==> config.mk <==
export PLATFORM = ihp-sg13g2
export DESIGN_NAME = ex_stage_flat
export DESIGN_NICKNAME = d
export VERILOG_FILES = /design/src/rtl/ex_stage_if.sv /design/src/rtl/ex_stage.sv /design/src/flat_wrapper.sv
export SDC_FILE = /design/constraint.sdc
export NUM_CORES = 2
export LEC_CHECK = 0
export BUFFER_PORTS_ARGS = -buffer_cell sg13g2_buf_4
export CAP_MARGIN = 0
export CORE_UTILIZATION = 35
export CTS_BUF_LIST = sg13g2_buf_4 sg13g2_buf_8
export DETAILED_ROUTE_END_ITERATION = 10
export PLACE_DENSITY = 0.52
export SYNTH_ARGS = -nofsm -noshare
export SYNTH_HDL_FRONTEND = slang
export SYNTH_SLANG_ARGS = --single-unit
export TNS_END_PERCENT = 50
==> constraint.sdc <==
create_clock -name clk -period 4.92 [get_ports clk]
set_clock_uncertainty 0.15 [all_clocks]
set_input_delay 0.738 -clock clk [delete_from_list [all_inputs] [get_ports clk]]
set_output_delay 0.738 -clock clk [all_outputs]
set_load 0.01 [all_outputs]
==> src/rtl/ex_stage_if.sv <==
// ID/EX inputs, forwarding selects and EX/MEM, HI/LO and freeze outputs of the execute stage.
interface ex_stage_if #(
  parameter int unsigned WIDTH = 32
);
  logic             IdExValid;
  logic [WIDTH-1:0] IdExRsData;
  logic [WIDTH-1:0] IdExRtData;
  logic [WIDTH-1:0] IdExImm;
  logic [4:0]       IdExShamt;
  logic [4:0]       IdExAluOp;
  logic             IdExAluSrc;
  logic             IdExRegDst;
  logic [4:0]       IdExRt;
  logic [4:0]       IdExRd;
  logic             IdExRegWrite;
  logic             IdExMemRead;
  logic             IdExMemWrite;
  logic             IdExMemToReg;
  logic [1:0]       FwdA;
  logic [1:0]       FwdB;
  logic [WIDTH-1:0] MemWbData;

  logic [WIDTH-1:0] ExMemAluOut;
  logic [WIDTH-1:0] ExMemStoreData;
  logic [4:0]       ExMemRd;
  logic             ExMemWb;
  logic             ExMemMemRead;
  logic             ExMemMemWrite;
  logic             ExMemMemToReg;
  logic             ExBusy;
  logic [WIDTH-1:0] Hi;
  logic [WIDTH-1:0] Lo;

  modport master (
    output IdExValid, IdExRsData, IdExRtData, IdExImm, IdExShamt, IdExAluOp,
           IdExAluSrc, IdExRegDst, IdExRt, IdExRd, IdExRegWrite, IdExMemRead,
           IdExMemWrite, IdExMemToReg, FwdA, FwdB, MemWbData,
    input  ExMemAluOut, ExMemStoreData, ExMemRd, ExMemWb, ExMemMemRead,
           ExMemMemWrite, ExMemMemToReg, ExBusy, Hi, Lo
  );

  modport slave (
    input  IdExValid, IdExRsData, IdExRtData, IdExImm, IdExShamt, IdExAluOp,
           IdExAluSrc, IdExRegDst, IdExRt, IdExRd, IdExRegWrite, IdExMemRead,
           IdExMemWrite, IdExMemToReg, FwdA, FwdB, MemWbData,
    output ExMemAluOut, ExMemStoreData, ExMemRd, ExMemWb, ExMemMemRead,
           ExMemMemWrite, ExMemMemToReg, ExBusy, Hi, Lo
  );
endinterface

==> src/rtl/ex_stage.sv <==
// MIPS execute stage: forwarding muxes, single-cycle ALU, EX/MEM register and an
// iterative multiply/divide unit whose busy state freezes the pipeline.
module ex_stage #(
  parameter int unsigned WIDTH = 32
) (
  input  logic        clk,
  input  logic        rst_n,
  ex_stage_if.slave   bus
);

  localparam int unsigned CNT_W = (WIDTH > 1) ? $clog2(WIDTH) : 1;

  localparam logic [4:0] OP_ADD  = 5'h00;
  localparam logic [4:0] OP_SUB  = 5'h01;
  localparam logic [4:0] OP_AND  = 5'h02;
  localparam logic [4:0] OP_OR   = 5'h03;
  localparam logic [4:0] OP_XOR  = 5'h04;
  localparam logic [4:0] OP_NOR  = 5'h05;
  localparam logic [4:0] OP_SLT  = 5'h06;
  localparam logic [4:0] OP_SLTU = 5'h07;
  localparam logic [4:0] OP_SLL  = 5'h08;
  localparam logic [4:0] OP_SRL  = 5'h09;
  localparam logic [4:0] OP_SRA  = 5'h0A;
  localparam logic [4:0] OP_LUI  = 5'h0B;
  localparam logic [4:0] OP_MFHI = 5'h10;
  localparam logic [4:0] OP_MFLO = 5'h11;

  typedef enum logic [0:0] {IDLE, BUSY} md_state_e;

  md_state_e        state_q, state_d;
  logic [CNT_W-1:0] cnt_q, cnt_d;
  logic [WIDTH-1:0] acc_q, acc_d;
  logic [WIDTH-1:0] wrk_q, wrk_d;
  logic [WIDTH-1:0] dvs_q, dvs_d;
  logic             is_div_q, is_div_d;
  logic             neg_q, neg_d;
  logic             rneg_q, rneg_d;
  logic [WIDTH-1:0] hi_q, hi_d;
  logic [WIDTH-1:0] lo_q, lo_d;

  logic [WIDTH-1:0] alu_q, store_q;
  logic [4:0]       rd_q;
  logic             wb_q, mr_q, mw_q, m2r_q;

  logic [WIDTH-1:0] op_a, rt_val, op_b, alu_res;
  logic [4:0]       dst;
  logic             is_md, md_signed, sa, sb;
  logic [WIDTH-1:0] mag_a, mag_b;

  logic [WIDTH:0]   mul_sum;
  logic [WIDTH-1:0] mul_acc, mul_wrk;
  logic [WIDTH:0]   div_sh;
  logic [WIDTH+1:0] div_diff;
  logic             div_ge;
  logic [WIDTH-1:0] div_acc, div_wrk;
  logic [2*WIDTH-1:0] prod;
  logic             last_step;

  // Operand selection from register file, MEM/WB or EX/MEM
  always_comb begin
    op_a   = bus.IdExRsData;
    rt_val = bus.IdExRtData;
    case (bus.FwdA)
      2'd1:    op_a = bus.MemWbData;
      2'd2:    op_a = alu_q;
      default: op_a = bus.IdExRsData;
    endcase
    case (bus.FwdB)
      2'd1:    rt_val = bus.MemWbData;
      2'd2:    rt_val = alu_q;
      default: rt_val = bus.IdExRtData;
    endcase
    op_b = bus.IdExAluSrc ? bus.IdExImm : rt_val;
    dst  = bus.IdExRegDst ? bus.IdExRd : bus.IdExRt;
  end

  always_comb begin
    alu_res = '0;
    case (bus.IdExAluOp)
      OP_ADD:  alu_res = op_a + op_b;
      OP_SUB:  alu_res = op_a - op_b;
      OP_AND:  alu_res = op_a & op_b;
      OP_OR:   alu_res = op_a | op_b;
      OP_XOR:  alu_res = op_a ^ op_b;
      OP_NOR:  alu_res = ~(op_a | op_b);
      OP_SLT:  alu_res = WIDTH'($signed(op_a) < $signed(op_b));
      OP_SLTU: alu_res = WIDTH'(op_a < op_b);
      OP_SLL:  alu_res = op_b << bus.IdExShamt;
      OP_SRL:  alu_res = op_b >> bus.IdExShamt;
      OP_SRA:  alu_res = WIDTH'($signed(op_b) >>> bus.IdExShamt);
      OP_LUI:  alu_res = WIDTH'({op_b[15:0], 16'h0000});
      OP_MFHI: alu_res = hi_q;
      OP_MFLO: alu_res = lo_q;
      default: alu_res = '0;
    endcase
  end

  assign is_md     = (bus.IdExAluOp[4:2] == 3'b011);
  assign md_signed = ~bus.IdExAluOp[0];
  assign sa        = md_signed & op_a[WIDTH-1];
  assign sb        = md_signed & op_b[WIDTH-1];
  assign mag_a     = sa ? (-op_a) : op_a;
  assign mag_b     = sb ? (-op_b) : op_b;

  // EX/MEM register; frozen while the multiply/divide unit is busy
  always_ff @(posedge clk or negedge rst_n) begin
    if (!rst_n) begin
      alu_q   <= '0;
      store_q <= '0;
      rd_q    <= '0;
      wb_q    <= 1'b0;
      mr_q    <= 1'b0;
      mw_q    <= 1'b0;
      m2r_q   <= 1'b0;
    end else if (state_q == IDLE) begin
      alu_q   <= alu_res;
      store_q <= rt_val;
      rd_q    <= dst;
      wb_q    <= bus.IdExValid & bus.IdExRegWrite & ~is_md;
      mr_q    <= bus.IdExValid & bus.IdExMemRead & ~is_md;
      mw_q    <= bus.IdExValid & bus.IdExMemWrite & ~is_md;
      m2r_q   <= bus.IdExMemToReg;
    end
  end

  // One shift-add (multiply) or restoring-subtract (divide) step on the working registers
  always_comb begin
    mul_sum  = {1'b0, acc_q} + (wrk_q[0] ? {1'b0, dvs_q} : '0);
    mul_acc  = mul_sum[WIDTH:1];
    mul_wrk  = {mul_sum[0], wrk_q[WIDTH-1:1]};
    div_sh   = {acc_q, wrk_q[WIDTH-1]};
    div_diff = {1'b0, div_sh} - {2'b00, dvs_q};
    div_ge   = ~div_diff[WIDTH+1];
    div_acc  = div_ge ? div_diff[WIDTH-1:0] : div_sh[WIDTH-1:0];
    div_wrk  = {wrk_q[WIDTH-2:0], div_ge};
    prod     = {mul_acc, mul_wrk};
  end

  assign last_step = (cnt_q == CNT_W'(WIDTH - 1));

  always_comb begin
    state_d  = state_q;
    cnt_d    = cnt_q;
    acc_d    = acc_q;
    wrk_d    = wrk_q;
    dvs_d    = dvs_q;
    is_div_d = is_div_q;
    neg_d    = neg_q;
    rneg_d   = rneg_q;
    hi_d     = hi_q;
    lo_d     = lo_q;
    case (state_q)
      IDLE: begin
        if (bus.IdExValid && is_md) begin
          state_d  = BUSY;
          cnt_d    = '0;
          acc_d    = '0;
          wrk_d    = mag_a;
          dvs_d    = mag_b;
          is_div_d = bus.IdExAluOp[1];
          // Divide by zero keeps an all-ones quotient regardless of dividend sign
          neg_d    = (sa ^ sb) & ~(bus.IdExAluOp[1] & (mag_b == '0));
          rneg_d   = sa;
        end
      end
      BUSY: begin
        cnt_d = cnt_q + CNT_W'(1);
        acc_d = is_div_q ? div_acc : mul_acc;
        wrk_d = is_div_q ? div_wrk : mul_wrk;
        if (last_step) begin
          state_d = IDLE;
          cnt_d   = '0;
          if (is_div_q) begin
            lo_d = neg_q  ? (-div_wrk) : div_wrk;
            hi_d = rneg_q ? (-div_acc) : div_acc;
          end else begin
            {hi_d, lo_d} = neg_q ? (-prod) : prod;
          end
        end
      end
      default: state_d = IDLE;
    endcase
  end

  always_ff @(posedge clk or negedge rst_n) begin
    if (!rst_n) begin
      state_q  <= IDLE;
      cnt_q    <= '0;
      acc_q    <= '0;
      wrk_q    <= '0;
      dvs_q    <= '0;
      is_div_q <= 1'b0;
      neg_q    <= 1'b0;
      rneg_q   <= 1'b0;
      hi_q     <= '0;
      lo_q     <= '0;
    end else begin
      state_q  <= state_d;
      cnt_q    <= cnt_d;
      acc_q    <= acc_d;
      wrk_q    <= wrk_d;
      dvs_q    <= dvs_d;
      is_div_q <= is_div_d;
      neg_q    <= neg_d;
      rneg_q   <= rneg_d;
      hi_q     <= hi_d;
      lo_q     <= lo_d;
    end
  end

  assign bus.ExMemAluOut    = alu_q;
  assign bus.ExMemStoreData = store_q;
  assign bus.ExMemRd        = rd_q;
  assign bus.ExMemWb        = wb_q;
  assign bus.ExMemMemRead   = mr_q;
  assign bus.ExMemMemWrite  = mw_q;
  assign bus.ExMemMemToReg  = m2r_q;
  assign bus.ExBusy         = (state_q == BUSY);
  assign bus.Hi             = hi_q;
  assign bus.Lo             = lo_q;

endmodule

==> src/flat_wrapper.sv <==
// flat-port wrapper written by rule: the top's interface ports become plain ports
module ex_stage_flat 
#(
  parameter int unsigned WIDTH = 32
)
  (clk, rst_n, bus_IdExValid, bus_IdExRsData, bus_IdExRtData, bus_IdExImm, bus_IdExShamt, bus_IdExAluOp, bus_IdExAluSrc, bus_IdExRegDst, bus_IdExRt, bus_IdExRd, bus_IdExRegWrite, bus_IdExMemRead, bus_IdExMemWrite, bus_IdExMemToReg, bus_FwdA, bus_FwdB, bus_MemWbData, bus_ExMemAluOut, bus_ExMemStoreData, bus_ExMemRd, bus_ExMemWb, bus_ExMemMemRead, bus_ExMemMemWrite, bus_ExMemMemToReg, bus_ExBusy, bus_Hi, bus_Lo);
  ex_stage_if #(.WIDTH(WIDTH)) bus_i ();
  input  logic clk;
  input  logic rst_n;
  input wire logic [$bits(bus_i.IdExValid)-1:0] bus_IdExValid;
  input wire logic [$bits(bus_i.IdExRsData)-1:0] bus_IdExRsData;
  input wire logic [$bits(bus_i.IdExRtData)-1:0] bus_IdExRtData;
  input wire logic [$bits(bus_i.IdExImm)-1:0] bus_IdExImm;
  input wire logic [$bits(bus_i.IdExShamt)-1:0] bus_IdExShamt;
  input wire logic [$bits(bus_i.IdExAluOp)-1:0] bus_IdExAluOp;
  input wire logic [$bits(bus_i.IdExAluSrc)-1:0] bus_IdExAluSrc;
  input wire logic [$bits(bus_i.IdExRegDst)-1:0] bus_IdExRegDst;
  input wire logic [$bits(bus_i.IdExRt)-1:0] bus_IdExRt;
  input wire logic [$bits(bus_i.IdExRd)-1:0] bus_IdExRd;
  input wire logic [$bits(bus_i.IdExRegWrite)-1:0] bus_IdExRegWrite;
  input wire logic [$bits(bus_i.IdExMemRead)-1:0] bus_IdExMemRead;
  input wire logic [$bits(bus_i.IdExMemWrite)-1:0] bus_IdExMemWrite;
  input wire logic [$bits(bus_i.IdExMemToReg)-1:0] bus_IdExMemToReg;
  input wire logic [$bits(bus_i.FwdA)-1:0] bus_FwdA;
  input wire logic [$bits(bus_i.FwdB)-1:0] bus_FwdB;
  input wire logic [$bits(bus_i.MemWbData)-1:0] bus_MemWbData;
  output wire logic [$bits(bus_i.ExMemAluOut)-1:0] bus_ExMemAluOut;
  output wire logic [$bits(bus_i.ExMemStoreData)-1:0] bus_ExMemStoreData;
  output wire logic [$bits(bus_i.ExMemRd)-1:0] bus_ExMemRd;
  output wire logic [$bits(bus_i.ExMemWb)-1:0] bus_ExMemWb;
  output wire logic [$bits(bus_i.ExMemMemRead)-1:0] bus_ExMemMemRead;
  output wire logic [$bits(bus_i.ExMemMemWrite)-1:0] bus_ExMemMemWrite;
  output wire logic [$bits(bus_i.ExMemMemToReg)-1:0] bus_ExMemMemToReg;
  output wire logic [$bits(bus_i.ExBusy)-1:0] bus_ExBusy;
  output wire logic [$bits(bus_i.Hi)-1:0] bus_Hi;
  output wire logic [$bits(bus_i.Lo)-1:0] bus_Lo;
  assign bus_i.IdExValid = bus_IdExValid;
  assign bus_i.IdExRsData = bus_IdExRsData;
  assign bus_i.IdExRtData = bus_IdExRtData;
  assign bus_i.IdExImm = bus_IdExImm;
  assign bus_i.IdExShamt = bus_IdExShamt;
  assign bus_i.IdExAluOp = bus_IdExAluOp;
  assign bus_i.IdExAluSrc = bus_IdExAluSrc;
  assign bus_i.IdExRegDst = bus_IdExRegDst;
  assign bus_i.IdExRt = bus_IdExRt;
  assign bus_i.IdExRd = bus_IdExRd;
  assign bus_i.IdExRegWrite = bus_IdExRegWrite;
  assign bus_i.IdExMemRead = bus_IdExMemRead;
  assign bus_i.IdExMemWrite = bus_IdExMemWrite;
  assign bus_i.IdExMemToReg = bus_IdExMemToReg;
  assign bus_i.FwdA = bus_FwdA;
  assign bus_i.FwdB = bus_FwdB;
  assign bus_i.MemWbData = bus_MemWbData;
  assign bus_ExMemAluOut = bus_i.ExMemAluOut;
  assign bus_ExMemStoreData = bus_i.ExMemStoreData;
  assign bus_ExMemRd = bus_i.ExMemRd;
  assign bus_ExMemWb = bus_i.ExMemWb;
  assign bus_ExMemMemRead = bus_i.ExMemMemRead;
  assign bus_ExMemMemWrite = bus_i.ExMemMemWrite;
  assign bus_ExMemMemToReg = bus_i.ExMemMemToReg;
  assign bus_ExBusy = bus_i.ExBusy;
  assign bus_Hi = bus_i.Hi;
  assign bus_Lo = bus_i.Lo;
  ex_stage #(.WIDTH(WIDTH)) u_core (.clk(clk), .rst_n(rst_n), .bus(bus_i));
endmodule
==> metrics.cfg <==
[pwr]
vdd_drop_max_mv = 12.2
leakagePower_uw = 6.10
intPower_uw = 8850
p_switching_uw = 7670
powerDensity_nw_per_um2 = 279
p_sw_frac = 0.464
p_comb_frac = 0.624
power_frac_clock = 0.086
pwr-share-seq = 0.289

[placement]
dp_hpwl_microns = 155000
io_buffers = 298
post_dp_cell_area_sq_um = 58000
place_congestion = 0.621

[floorplanning]
coreArea_sq_um = 153000
die_w_microns = 429
num_io_pins = 299
die_h_microns = 429
tap_cells = 0
die_area_sq_um = 184000
start_util = 0.355
fp-row-count = 103

[setup_path]
worstReg2RegStart = u_core.wrk_q[0]
r2r_cells = 21
timing.critical_path.mode_cell = buf_1
timing.rr.end = u_core.bus.Hi[31]
critPathArrivalTime_ns = 4.58
critPathLaunchType = primary input
path_max_fanout = 8
max_stage_delay_ns = 0.31
crit_buf_inv = 14
crit_start = bus_FwdA[1]
crit_family = buffers and inverters
cp_data_required_time_ns = 4.95
r2r_slack_ns = 0.65
end_kind = register
path_class = primary input to register
slowest_stage = a21oi_1

[cts]
cts_num_sinks = 242
hold_buffers = 0
clkTransAtPathRegs_ns = 0.04
cts_htree_levels = 3
numCtsBuffers = 43
postCtsSetupBuffers = 0
cts_buffer_depth = 3
worstSkewPairLatency_ns = 0.33
cts_root_buf = buf_8
cts_tree = done
cts_resized = 0

[cells_and_area]
multi_input_area_sq_um = 36900
fin_nets = 5038
register_area_sq_um = 11900
diodes = 0
fill_cells = 10300
finish.instance_area_sq_um = 59300
drive_above_1_share = 0.0813
areaGrowthSynthToFinish_pct = 8.92

[timing]
fin_crit_ns = 4.55
max_freq_ghz = 0.220
rsz0062_at_grt = false
hold_violations = 0
setup_viol = 0
worst_pin_slew_ns = 0.868
period_share = 0.924
maxSlewViolCount = 0
drv_fanout = 0
slew-limit-headroom = 0.654
setup_tns_ns = 0

[route]
drt_pass1_iterations = 5
viasPerCell = 6.79
drt_iter0_drc = 2525
ant_nets = 0
drc_errors = 0
routed_wl_microns = 183000
wl_per_cell_microns = 37.3
via_count = 33200

[synthesis]
synth_fp_nets = 4741
ys_ff_latch = 242
yosysTopAreaCell = dfrbpq_1
postSynthAreaPerCell_sq_um = 11.9
yosys_warnings = 1
synthFlopType = dfrbpq_1
synth_top_area_frac = 0.218
synthCells = 4580
yosysSeqAreaShare = 0.218
synth_top_cells_by_area = dfrbpq_1, mux2_1, o21ai_1
netlist_area_sq_um = 54500
ys_types = 35
synthTopCellsByCount = nand2_1, o21ai_1, buf_1
yosysMostFrequentCell = nand2_1

[hold_path]
whs_endpoint = u_core.dvs_q[9]
min_from = u_core.dvs_q[9]
holdPathStages = 2
hp-class = register to register

[global_route]
grt_pass1_vias = 33100
grt_overflow = 0
grt_max_degree = 9
gr-usage-all-layers = 0.125
antenna_found_initial = 0
grt_pass1_wl_microns = 259000

[status]
status = finished, final reports clean

[flow_run]
maxCapViolCount = 0

==> metal layers <==
layer,GRT usage,wire [microns]
Metal5,0.000869,1190
Metal4,0.00407,8670
Metal3,0.233,93200
Metal2,0.261,79500
==> state kept, by name (all words and copies together) (netlist names), 5 cells and up <==
| name | count |
|---|---|
| u_core.bus.ExMemRd | 5 |
| u_core.cnt_q | 5 |
| u_core.acc_q | 32 |
| u_core.wrk_q | 32 |
| u_core.bus.Hi | 32 |
| u_core.bus.ExMemStoreData | 32 |
| u_core.bus.Lo | 32 |
| u_core.dvs_q | 32 |
| u_core.bus.ExMemAluOut | 32 |
==> power groups by stage <==
stage                     Combinational [uW]  Clock (uW)  Sequential [uW]
after floorplan                         7380           0             4330
after global placement                 10200           0             4820
after detailed placement               10200           0             4810
after CTS                              10200        1430             4800
after global routing                   11400        1520             4900
final                                  10300        1430             4780
==> cells in the final DEF (no fill, tap or decap), types with 10 or more instances in the layout <==
cell / instances
and2_1: 73
xnor2_1: 249
nand3_1: 102
buf_2: 17
nor3_1: 70
or3_1: 14
and3_1: 17
o21ai_1: 580
nor4_1: 33
inv_1: 192
or2_1: 47
a21oi_1: 393
a221oi_1: 95
mux2_1: 313
dfrbpq_1: 242
buf_1: 505
nand4_1: 44
nand3b_1: 14
and4_1: 10
a21o_1: 77
nor2b_1: 55
xor2_1: 101
nor2_1: 413
nand2_1: 601
buf_8: 52
buf_4: 299
a22oi_1: 119
nand2b_1: 130
==> worst reg2reg max path, stage by stage, from the launching register on <==
cell      delay [ns]
dfrbpq_1        0.36
buf_2           0.24
buf_2           0.16
buf_1           0.17
buf_1           0.19
a21oi_1         0.13
nor2_1          0.14
nand3_1         0.13
a21o_1          0.18
a221oi_1        0.37
or3_1           0.17
a21oi_1         0.06
nor4_1          0.35
o21ai_1         0.30
nand2_1         0.17
a221oi_1        0.11
or2_1           0.13
a22oi_1         0.19
nor3_1          0.08
a221oi_1        0.16
a21oi_1         0.10
o21ai_1         0.09
==> cells by family after synthesis <==
logic type / synth area share
AO/OA/AOI/OAI: 0.230
buffers and inverters: 0.104
flip-flops: 0.218
multiplexers: 0.104
AND/OR/NAND/NOR: 0.251
XOR/XNOR: 0.0933
==> layout make-up <==
type	count	area share
clock inverters	11	0.00147
multi-input cells	3578	0.623
repair buffers	822	0.138
flip-flops and latches	242	0.200
inverters	190	0.0175
clock buffers	51	0.0203
==> worst max path at each step <==
stage               slack (ns)                    endpoint  cells after the start
global route              0.13  u_core.bus.ExMemAluOut[29]                     25
global placement          0.12  u_core.bus.ExMemAluOut[29]                     25
CTS                       0.47  u_core.bus.ExMemAluOut[29]                     25
finish                    0.37  u_core.bus.ExMemAluOut[29]                     25
floorplan                 1.14   u_core.bus.ExMemAluOut[0]                     26
detailed placement        0.09  u_core.bus.ExMemAluOut[29]                     25
==> through the flow <==
step | worst slack, ns | std cells | utilization | hold WS, ns | total power [uW]
after CTS | 0.474 | 4894 | 0.387 | 0.136 | 16500
after detailed placement | 0.0911 | 4832 | 0.378 | 0.127 | 15000
final | 0.372 | 4894 | 0.387 | 0.130 | 16500
after floorplan | 1.14 | 4580 | - | 0.113 | 11700
after global routing | 0.127 | 4894 | 0.387 | 0.153 | 17800
after global placement | 0.118 | 4832 | 0.378 | 0.123 | 15000
Power figures use the tool's default switching activity.
